### config.mk
export PLATFORM = ihp-sg13g2
export DESIGN_NAME = key_event_arbiter
export DESIGN_NICKNAME = d
export VERILOG_FILES = /design/src/rtl/key_pkg.sv /design/src/rtl/sync_fifo.sv /design/src/rtl/key_event_arbiter.sv
export SDC_FILE = /design/constraint.sdc
export NUM_CORES = 1
export LEC_CHECK = 0
export ABC_AREA = 1
export BUFFER_PORTS_ARGS = -buffer_cell sg13g2_buf_2
export CAP_MARGIN = 25
export CELL_PAD_IN_SITES_DETAIL_PLACEMENT = 1
export CELL_PAD_IN_SITES_GLOBAL_PLACEMENT = 2
export CORE_UTILIZATION = 33
export DETAILED_ROUTE_END_ITERATION = 8
export PLACE_DENSITY = 0.76
export SETUP_SLACK_MARGIN = 0.4
export SLEW_MARGIN = 20
export SYNTH_ARGS = -nofsm -noshare
export SYNTH_HDL_FRONTEND = slang
export SYNTH_SLANG_ARGS = --single-unit
### constraint.sdc
create_clock -name clk -period 1.2 [get_ports clk]
set_input_delay 0.24 -clock clk [delete_from_list [all_inputs] [get_ports clk]]
set_output_delay 0.24 -clock clk [all_outputs]
set_load 0.01 [all_outputs]
### src/rtl/key_pkg.sv
// rtl/key_pkg.sv - shared keypad lane constants, lane index type and round-robin picker
package key_pkg;

    localparam int LANES  = 4;
    localparam int LANE_W = 2;

    typedef logic [LANE_W-1:0] lane_idx_t;

    // Returns {found, lane}: first requesting lane after 'last', wrapping.
    function automatic logic [LANE_W:0] rr_pick(input logic [LANES-1:0] req,
                                                input lane_idx_t        last);
        lane_idx_t idx;
        lane_idx_t pick;
        logic      found;
        pick  = '0;
        found = 1'b0;
        for (int k = 1; k <= LANES; k++) begin
            idx = last + lane_idx_t'(k);
            if (!found && req[idx]) begin
                found = 1'b1;
                pick  = idx;
            end
        end
        return {found, pick};
    endfunction

endpackage

### src/rtl/sync_fifo.sv
// rtl/sync_fifo.sv - synchronous FIFO with flush, registered count and full/empty flags
module sync_fifo #(
    parameter int WIDTH = 2,
    parameter int DEPTH = 4,
    localparam int PW = $clog2(DEPTH),
    localparam int CW = PW + 1
) (
    input  logic             clk,
    input  logic             rst,
    input  logic             flush,
    input  logic             push,
    input  logic [WIDTH-1:0] push_data,
    input  logic             pop,
    output logic [WIDTH-1:0] pop_data,
    output logic [CW-1:0]    count,
    output logic             full,
    output logic             empty
);

    logic [WIDTH-1:0] mem_q [DEPTH];
    logic [WIDTH-1:0] mem_d [DEPTH];
    logic [PW-1:0]    wr_ptr_q, wr_ptr_d;
    logic [PW-1:0]    rd_ptr_q, rd_ptr_d;
    logic [CW-1:0]    count_q, count_d;
    logic             push_ok, pop_ok;

    assign full     = (count_q == CW'(DEPTH));
    assign empty    = (count_q == '0);
    assign count    = count_q;
    // Empty queue presents lane 0 so the head output is defined out of reset.
    assign pop_data = empty ? '0 : mem_q[rd_ptr_q];

    always_comb begin
        push_ok  = push & ~full;
        pop_ok   = pop & ~empty;
        mem_d    = mem_q;
        wr_ptr_d = wr_ptr_q;
        rd_ptr_d = rd_ptr_q;
        count_d  = count_q + CW'(push_ok) - CW'(pop_ok);
        if (push_ok) begin
            mem_d[wr_ptr_q] = push_data;
            wr_ptr_d        = wr_ptr_q + 1'b1;
        end
        if (pop_ok) begin
            rd_ptr_d = rd_ptr_q + 1'b1;
        end
        if (flush) begin
            wr_ptr_d = '0;
            rd_ptr_d = '0;
            count_d  = '0;
        end
    end

    always_ff @(posedge clk or negedge rst) begin
        if (!rst) begin
            mem_q    <= '{default: '0};
            wr_ptr_q <= '0;
            rd_ptr_q <= '0;
            count_q  <= '0;
        end else begin
            mem_q    <= mem_d;
            wr_ptr_q <= wr_ptr_d;
            rd_ptr_q <= rd_ptr_d;
            count_q  <= count_d;
        end
    end

endmodule

### src/rtl/key_event_arbiter.sv
// rtl/key_event_arbiter.sv - keypad press edge detect, pending register, round-robin grant into event queue
module key_event_arbiter
    import key_pkg::*;
#(
    parameter int LANES      = key_pkg::LANES,
    parameter int FIFO_DEPTH = 4
) (
    input  logic                        clk,
    input  logic                        rst,
    input  logic [LANES-1:0]            clean,
    input  logic                        enable,
    input  logic                        clr_flags,
    input  logic                        evt_ready,
    output logic                        evt_valid,
    output logic [1:0]                  evt_lane,
    output logic [LANES-1:0]            pending,
    output logic [$clog2(FIFO_DEPTH):0] fifo_count,
    output logic                        dropped
);

    logic [LANES-1:0] prev_q, prev_d;
    logic             armed_q, armed_d;
    logic [LANES-1:0] pending_q, pending_d;
    lane_idx_t        last_grant_q, last_grant_d;
    logic             dropped_q, dropped_d;

    logic [LANES-1:0] press;
    logic [LANES-1:0] grant_vec;
    logic             grant_found, grant_vld, drop;
    lane_idx_t        grant_idx;
    logic             fifo_full, fifo_empty;
    lane_idx_t        head_lane;

    always_comb begin
        prev_d  = clean;
        armed_d = 1'b1;
        // Lanes already held at reset release must not look like fresh presses.
        press   = armed_q ? (prev_q & ~clean) : '0;

        {grant_found, grant_idx} = rr_pick(pending_q, last_grant_q);
        grant_vld = enable & ~fifo_full & grant_found;
        grant_vec = '0;
        if (grant_vld) begin
            grant_vec[grant_idx] = 1'b1;
        end

        last_grant_d = grant_vld ? grant_idx : last_grant_q;

        if (enable) begin
            // A press on the lane being granted this cycle re-arms it without a drop.
            drop      = |(press & pending_q & ~grant_vec);
            pending_d = (pending_q & ~grant_vec) | press;
        end else begin
            drop      = 1'b0;
            pending_d = '0;
        end

        if (drop) begin
            dropped_d = 1'b1;
        end else if (clr_flags) begin
            dropped_d = 1'b0;
        end else begin
            dropped_d = dropped_q;
        end
    end

    always_ff @(posedge clk or negedge rst) begin
        if (!rst) begin
            prev_q       <= '1;
            armed_q      <= 1'b0;
            pending_q    <= '0;
            last_grant_q <= lane_idx_t'(LANES - 1);
            dropped_q    <= 1'b0;
        end else begin
            prev_q       <= prev_d;
            armed_q      <= armed_d;
            pending_q    <= pending_d;
            last_grant_q <= last_grant_d;
            dropped_q    <= dropped_d;
        end
    end

    sync_fifo #(
        .WIDTH (LANE_W),
        .DEPTH (FIFO_DEPTH)
    ) u_evt_fifo (
        .clk       (clk),
        .rst       (rst),
        .flush     (~enable),
        .push      (grant_vld),
        .push_data (grant_idx),
        .pop       (evt_ready & ~fifo_empty),
        .pop_data  (head_lane),
        .count     (fifo_count),
        .full      (fifo_full),
        .empty     (fifo_empty)
    );

    assign evt_valid = ~fifo_empty;
    assign evt_lane  = head_lane;
    assign pending   = pending_q;
    assign dropped   = dropped_q;

endmodule
==> impl_metrics.ini, run 1 <==
[cells_and_area]
drive_gt1_frac = 0.429
syn_to_final_growth_pct = 40.5
fin_nets = 288
antenna_cells = 0
fin_util = 0.487

[routing]
drt_iter0_drc = 69
vias = 1493
firstDrtPassIters = 4
wl_per_cell_um = 22.3
detail-route-antenna-nets = 0
vias_per_cell = 5.33
finalWirelength_mm = 6.25
drc = 0

[logic_synthesis]
synth_cell_types = 25
synth_cells = 191
synth_comb_area_leader = simple AND/OR/NAND/NOR gates
ys_seq_elements = 27
netlist_area_um2 = 2730
synth-simple-area-share = 0.312
yosys-top-cells-area = dfrbpq_1 48%, a21oi_1 7.0%, nor2_1 6.9%
synth_nets = 200
syn_avg_cell_area_um2 = 14.3
synth_seq_area_share = 0.484
synth_compound_gate_area_share = 0.110
synth_mux_area_frac = 0
synth_top_area_frac = 0.484
ys_warn_count = 1
synth_common_cells = 27 x dfrbpq_1, 27 x inv_1, 26 x nor2_1, 25 x nand2_1, 21 x a21oi_1
synth_top_area_cell = dfrbpq_1
ys.flop_type = dfrbpq_1
synth_xor_area_frac = 0.0106

[critical_path]
worstSetupStartpointType = flop
cp_max_fo = 5
crit_arrival_ps = 1440
slowest_delay_ps = 210
crit_type = flop to flop
end_kind = flop
cp_slowest_cell = dfrbpq_2
cp.required_ps = 1290
cpMostUsedCell = nand2_2
path_cells = buf_2, nand2_1, nand2_2, nor2_2, o21ai_1, nand2_2, nor2b_2, nand3_1, nand2_2, nor2_1, nor2_2, nand2_2, nand2_2, nand2_1

[global_route]
first_global_vias = 1576
grt_usage = 0.0547
overflow = 0
grt_max_degree = 9
grt_pass1_wl_mm = 9.77
antenna_found_initial = 0

[placed_design]
gp_congestion = 0.476
hpwlAfterDp_mm = 4.75
io_buffers = 19

[die]
chipWidth_um = 126
core_um2 = 7890
ioPinCount = 20
rows = 23
start_util = 0.347
tap_cells = 0
die_h_um = 126
dieArea_um2 = 15900

[clocking]
clock-root-buffer = buf_4
clk_pin_slew_ps = 50
htreeDepth = 2
holdBufCountCts = 0
clock_latency_ps = 200
cts_sinks = 27
cts_tree = done
cts.path.max_buffers = 2
cts_made_buffers = 5

[timing]
post-route-min-period_ps = 1350
slew_headroom = 0.910
fin_skew_ps = 7.34
drv_fanout = 0
rsz0062_at_grt = yes
fmax_ghz = 0.739
final_hold_viol_count = 0
setup_tns_ps = -1030
timing.final.crit_share = 1.13
slew_viol_final = 0
tightest_slew_ps = 226
holdWs_ps = 155
setup_slack_ps = -153
setup_viol = 13

[run_status]
violations = setup timing
status = finished with violations

[run]
drv_cap = 0

[pwr]
power_leakage_uw = 0.248
powerDensity_nw_per_um2 = 1030
p_total_uw = 3970
ir_drop_mv = 6.52

[min_path]
min_path_type = input port to flop
state kept, by name, summed over array words and instances, names as in the netlist, 2 cells and up:
signal and flops:
prev_q 4, u_evt_fifo.wr_ptr_q 2, u_evt_fifo.mem_q 8, u_evt_fifo.rd_ptr_q 2, u_evt_fifo.count 3, last_grant_q 2
pending 4
kinds of logic (layout without fill, tap and decap cells):
logic type,after synthesis,count (layout)
other,1,1
XOR/XNOR,2,2
flip-flops,27,27
AND/OR/NAND/NOR,99,99
buffers and inverters,30,119
AO/OA/AOI/OAI,32,32
per-layer routing:
layer / vias up / GRT usage / wire (um)
Metal2: 654 / 0.154 / 3810
Metal3: 22 / 0.0748 / 2310
Metal5: - / 0 / 0
Metal4: 0 / 0 / 127
Metal1: 817 / - / -
path summary, 6_finish.rpt:
kind / to / depth (start not counted) / slack [ps] / from
worst max-delay path: dropped / 14 / -150 / last_grant_q[0]
worst min-delay path: prev_q[2] / 2 / 160 / clean[2]
worst max register to register: dropped / 14 / -150 / last_grant_q[0]
worst min register to register: u_evt_fifo.mem_q[7] / 2 / 300 / u_evt_fifo.mem_q[7]
max in group asynchronous: u_evt_fifo.mem_q[5] / 2 / 610 / rst
min in group asynchronous: armed_q / 1 / 280 / rst
through the flow:
stage	setup slack [ps]	instance area (um2)	instances
global route	-269	3840	280
global placement	-104	3210	248
floorplan	3.07	2760	191
CTS	-113	3560	269
detailed placement	-147	3210	248
finish	-153	3840	280
report_power, final:
group / internal (uW) / switching, uW
registers: 1550 / 122
logic: 887 / 1050
clock network: 175 / 194
total: 2610 / 1360
worst max-delay path, delay by kind of cell, from the launching register on:
kind / cells / cell delay [ps]
and+or+nand+nor: 12 / 760
DFF: 1 / 210
AOI/OAI and AO/OA: 1 / 190
buffers and inverters: 1 / 90
final cells by class:
class | instances | area, um2
tie | 1 | 7.26
clock inverter | 1 | 5.44
multi-input combinational | 133 | 1370
inverter | 29 | 189
sequential | 27 | 1340
clock buffer | 7 | 87.1
fill | 582 | 4040
timing repair buffer | 82 | 842
cells in the final DEF (no fill, tap or decap):
| master | count |
|---|---|
| buf_1 | 44 |
| buf_2 | 28 |
| nor2_2 | 26 |
| inv_1 | 23 |
| nand2_2 | 17 |
| dfrbpq_1 | 17 |
| a21oi_1 | 15 |
| nand2_1 | 12 |
| buf_8 | 12 |
| nor2_1 | 11 |
| dfrbpq_2 | 10 |
| o21ai_1 | 8 |
| nand3_1 | 8 |
| nor3_2 | 7 |
| nor3_1 | 6 |
| a21oi_2 | 6 |
| buf_4 | 5 |
| inv_2 | 4 |
| nand3b_1 | 4 |
| nand2b_1 | 3 |
| inv_4 | 2 |
| nor2b_2 | 2 |
| a22oi_1 | 1 |
| a21o_1 | 1 |
| inv_8 | 1 |
| nor2b_1 | 1 |
| xnor2_1 | 1 |
| xor2_1 | 1 |
| nand4_1 | 1 |
| a221oi_1 | 1 |
| and2_1 | 1 |
| tiehi | 1 |
repair_timing:
item / in CTS / in global routing
pin swaps: 11 / 21
resized for setup: 37 / 40
setup endpoints to repair: 29 / 31
setup buffers: 13 / 11
Note: power is estimated with default switching activity, not from simulation.
==> inputs of run 2 (changes only) <==
--- a/config.mk
+++ b/config.mk
@@ -17,4 +17,5 @@
 export SLEW_MARGIN = 20
 export SYNTH_ARGS = -nofsm -noshare
 export SYNTH_HDL_FRONTEND = slang
+export SYNTH_HIERARCHICAL = 1
 export SYNTH_SLANG_ARGS = --single-unit
==> run 2 against run 1 <==
  * The flow still finishes with violations (setup timing)
  * First-iteration DRC count fell by 41%
  * Count of clock-buffer cells in the layout unchanged
  * Global-route usage shrank 0.11 points
  * Clock power increased by 2%
  * Synthesized cell count rose by 11%
  * Clock skew rose by 0.82 ps
==> impl_metrics.ini, run 2 <==
[run_status]
status = finished with violations
violations = setup timing

[pwr]
power_leakage_uw = 0.261
ir_drop_mv = 6.38
powerDensity_nw_per_um2 = 1060

[logic_synthesis]
synth_top_area_cell = dfrbpq_1
ys_seq_elements = 27
synth_seq_area_share = 0.447
synth_common_cells = 41 x nand2_1, 31 x inv_1, 27 x dfrbpq_1, 17 x nand2_2, 16 x o21ai_1
synth_cell_types = 25
yosysMostFrequentCell = nand2_1
synth_top_area_frac = 0.447
synth_nets = 221
syn_avg_cell_area_um2 = 14.0
synth_cells = 212
yosys-top-cells-area = dfrbpq_1 45%, nand2_1 10%, nand2_2 6.3%
netlist_area_um2 = 2960
ys.flop_type = dfrbpq_1
ys_warn_count = 4

[run]
drv_cap = 0

[global_route]
gr-usage-metal2 = 0.145
grt.busiest_layer = Metal2
metal3_usage = 0.0783
overflow = 0
first_global_vias = 1754
grt_use_metal4 = 0
grt_pass1_wl_mm = 10.4
antenna_found_initial = 0
grt_usage = 0.0536
grt_max_degree = 9

[cells_and_area]
drive_gt1_frac = 0.398
antenna_cells = 0
final_cell_area_um2 = 4210
final_cell_count_no_fill = 319
seqCellArea_um2 = 1340
final_common_cell = buf_1
largest_reg_flops = 8
syn_to_final_growth_pct = 42.3
fin_nets = 327
largest-register = u_evt_fifo/mem_q
multi_input_area_um2 = 1540
fill_cells = 641
final_cell_mix = 64 x buf_1, 31 x nand2_2, 27 x nand2_1, 24 x inv_1, 22 x buf_2

[timing]
fin_skew_ps = 8.16
setup_viol = 18
slew_headroom = 0.911
setup_slack_ps = -179
setup_tns_ps = -2060
fmax_ghz = 0.725
tightest_slew_ps = 224
drv_fanout = 0
slew_viol_final = 0
rsz0062_at_grt = yes
timing.final.crit_share = 1.15
post-route-min-period_ps = 1380
final_hold_viol_count = 0

[critical_path]
crit_type = flop to flop
cp.required_ps = 1290
end_kind = flop
cp_max_fo = 7
crit_arrival_ps = 1460
worstRegToRegCells = 12
reg2reg_from = last_grant_q[0]
crit_start = last_grant_q[0]
worstSetupStartpointType = flop

[routing]
detail-route-antenna-nets = 0
drc = 0
firstDrtPassIters = 4
finalWirelength_mm = 6.46
vias_per_cell = 5.18
wl_per_cell_um = 20.3
drt_iter0_drc = 41
vias = 1651

[die]
start_util = 0.347
die_h_um = 130
dieArea_um2 = 16800
core_um2 = 8530
tap_cells = 0
rows = 24
chipWidth_um = 130
ioPinCount = 20

[clocking]
htreeDepth = 2
holdBufCountCts = 0
cts_made_buffers = 5
cts.path.max_buffers = 2
cts_sinks = 27
cts_tree = done
clk_pin_slew_ps = 50
clock_latency_ps = 200
clock-root-buffer = buf_4

[placed_design]
dp.cells = 272
placed_area_um2 = 3430
hpwlAfterDp_mm = 4.65
gp_congestion = 0.483
io_buffers = 19
pre_cts_slack_ps = -157

[min_path]
hp-start = clean[0]
whs_path_depth = 2
min_path_type = input port to flop
## run 2: path summary, 6_finish.rpt
check | end | slack, ps
min reg2reg | u_evt_fifo/mem_q[3] | 300
min | prev_q[0] | 150
min in group asynchronous | u_evt_fifo/wr_ptr_q[1] | 260
max reg2reg | pending[2] | -180
max in group asynchronous | u_evt_fifo/mem_q[7] | 640
max | pending[2] | -180
## run 2: final cells by class
class / count / area share
clock buffers: 7 / 0.0207
clock inverters: 1 / 0.00129
inverters: 33 / 0.0513
multi-input cells: 150 / 0.366
flip-flops and latches: 27 / 0.318
tie cells: 1 / 0.00172
repair buffers: 100 / 0.242
## run 2: per-layer routing
layer,up-vias,routed length [um]
Metal4,0,128
Metal5,-,0
Metal1,904,-
Metal3,16,2570
Metal2,731,3770
## run 2: kinds of logic after synthesis
logic type	count (synthesis)	synth area share
xor gates and xnor gates	4	0.0196
buffers and inverters	34	0.0785
other	1	0.00245
DFF	27	0.447
and+or+nand+nor	117	0.360
AOI/OAI and AO/OA	29	0.0920
## run 2: critical path, cell delays in order, from the launching register on
cell and delay [ps]:
dfrbpq_2 250, buf_8 100, xor2_1 140, nor2_2 70
nor2_2 80, buf_1 90, nand2_2 50, nand2_2 30
nand2_2 100, buf_1 100, buf_1 70, o21ai_1 100
a21oi_1 70
## run 2: stage by stage
stage | utilization | hold slack (ps) | total power, uW
floorplan | - | 266 | 2740
global placement | 0.402 | 282 | 3230
detailed placement | 0.402 | 286 | 3270
CTS | 0.475 | 141 | 4250
global route | 0.493 | 134 | 4790
finish | 0.493 | 154 | 4470
## run 2: what timing repair did
action,in CTS,in global routing
endpoints found under the setup margin,30,32
setup buffers,30,9
gates resized for setup,51,20
pin swaps,25,25
## run 2: power breakdown
part / internal, uW / switching (uW)
combinational: 1210 / 1260
sequential: 1510 / 116
clock: 176 / 201
==> inputs of run 3 (changes only) <==
--- a/config.mk
+++ b/config.mk
@@ -13,6 +13,7 @@
 export CORE_UTILIZATION = 33
 export DETAILED_ROUTE_END_ITERATION = 8
 export PLACE_DENSITY = 0.76
+export RECOVER_POWER = 25
 export SETUP_SLACK_MARGIN = 0.4
 export SLEW_MARGIN = 20
 export SYNTH_ARGS = -nofsm -noshare
==> run 3 against run 2 <==
  * The flow still finishes with violations (setup timing)
  * Via count shrank 0.30%
  * Global-route usage stayed put
  * Routed wire length hardly changed
  * Largest power group unchanged
  * Design area is essentially flat
  * Largest cell class unchanged
  * Sequential share of layout area about the same
  * Flip-flop and latch count unchanged
  * Count of clock-buffer cells in the layout unchanged
  * Clock skew hardly changed
==> impl_metrics.ini, run 3 (same netlist as run 2, synthesis figures left out) <==
[timing]
final_hold_viol_count = 0
fin_skew_ps = 8.13
rsz0062_at_grt = yes
drv_fanout = 0
setup_slack_ps = -172
fmax_ghz = 0.729
setup_viol = 18
timing.final.crit_share = 1.14
slew_viol_final = 0
post-route-min-period_ps = 1370
holdWs_ps = 151
tightest_slew_ps = 224
slew_headroom = 0.911

[clocking]
cts_made_buffers = 5
cts_tree = done
clock_latency_ps = 200
cts_sinks = 27
clock-root-buffer = buf_4
clk_pin_slew_ps = 50
htreeDepth = 2
holdBufCountCts = 0
cts.path.max_buffers = 2

[die]
ioPinCount = 20
chipWidth_um = 130
tap_cells = 0
core_um2 = 8530
die_h_um = 130
rows = 24
dieArea_um2 = 16800
start_util = 0.347

[pwr]
powerDensity_nw_per_um2 = 1060
p_total_uw = 4470
power_leakage_uw = 0.261
ir_drop_mv = 6.38

[cells_and_area]
final_cell_count_no_fill = 319
fill_cells = 641
final_common_cell = buf_1
final_cell_area_um2 = 4210
antenna_cells = 0
multi_input_area_um2 = 1540
fin_nets = 327
largest_reg_flops = 8
largest-register = u_evt_fifo/mem_q
fin_util = 0.493
drive_gt1_frac = 0.392
seqCellArea_um2 = 1340
syn_to_final_growth_pct = 42.2
final_cell_mix = 66 x buf_1, 31 x nand2_2, 27 x nand2_1, 24 x inv_1

[global_route]
grt_pass1_wl_mm = 10.4
grt_usage = 0.0536
first_global_vias = 1754
grt_max_degree = 9
antenna_found_initial = 0
overflow = 0

[critical_path]
cp_max_fo = 7
slowest_delay_ps = 250
r2r_slack_ps = -170
worstRegToRegCells = 12
worstSetupStartpointType = flop
cp.required_ps = 1290
path_cells = buf_8, xor2_1, nor2_2, nor2_2, buf_1, nand2_2, nand2_2, nand2_2, buf_1, buf_1, o21ai_1, a21oi_1
cp_slowest_cell = dfrbpq_2
crit_type = flop to flop
crit_arrival_ps = 1460
timing.rr.end = pending[2]
reg2reg_from = last_grant_q[0]
end_kind = flop

[routing]
firstDrtPassIters = 4
vias = 1646
detail-route-antenna-nets = 0
wl_metal3_mm = 2.55
drc = 0
vias_per_cell = 5.16
wl_per_cell_um = 20.2
drt_iter0_drc = 41
metal2_length_mm = 3.81
finalWirelength_mm = 6.46
metal4_length_um = 97

[placed_design]
placed_area_um2 = 3430
io_buffers = 19
hpwlAfterDp_mm = 4.65
gp_congestion = 0.483
dp.cells = 272

[run]
drv_cap = 0

[min_path]
whs_path_depth = 2
hp-start = clean[0]
holdPathEnd = prev_q[0]
min_path_type = input port to flop

[run_status]
status = finished with violations
violations = setup timing
==> run 3: cell types whose count changed in the layout (fill, tap and decap cells not counted) <==
cell	delta
buf_1	+2
buf_2	-2
==> run 3: layout make-up <==
| class | count | share of cell area |
|---|---|---|
| multi-input cells | 150 | 0.366 |
| clock inverters | 1 | 0.00129 |
| clock buffers | 7 | 0.0207 |
| flip-flops and latches | 27 | 0.318 |
| repair buffers | 100 | 0.241 |
| inverters | 33 | 0.0513 |
| tie cells | 1 | 0.00173 |
==> run 3: stage by stage <==
step / setup TNS [ps] / setup WS [ps]
2_1_floorplan: -581 / -148
3_3_place_gp: -1010 / -146
3_5_place_dp: -1440 / -157
4_1_cts: -1740 / -162
5_1_grt: -4260 / -302
6_report: -2030 / -172
==> run 3: layer usage <==
metal   global-route usage  share of wire
Metal3              0.0783           0.40
Metal5                   0              0
Metal2               0.145           0.59
Metal4                   0          0.015
==> run 3: worst max-delay path by stage <==
stage / from / endpoint / cells past startpoint
final: last_grant_q[0] / pending[2] / 12
after global routing: last_grant_q[0] / dropped / 14
after CTS: last_grant_q[0] / u_evt_fifo/count[2] / 14
after detailed placement: last_grant_q[0] / u_evt_fifo/count[2] / 14
after global placement: last_grant_q[0] / dropped / 13
after floorplan: last_grant_q[0] / u_evt_fifo/count[2] / 14
==> run 3: worst max-delay path, delay by kind of cell (launching register included) <==
| family | cells | cell delay [ps] |
|---|---|---|
| compound gates | 2 | 170 |
| xor+xnor | 1 | 140 |
| buf+inv | 4 | 360 |
| flops | 1 | 250 |
| simple gates | 5 | 320 |
==> run 3: where the power goes <==
group	switching (uW)	internal [uW]
Clock	203	176
Sequential	116	1510
Combinational	1260	1210
Total	1580	2890
==> run 3: what timing repair did <==
| item | 4_1_cts | 5_1_grt |
|---|---|---|
| pin swaps | 25 | 25 |
| endpoints found under the setup margin | 30 | 32 |
| resized for setup | 51 | 20 |
| setup buffers | 30 | 9 |
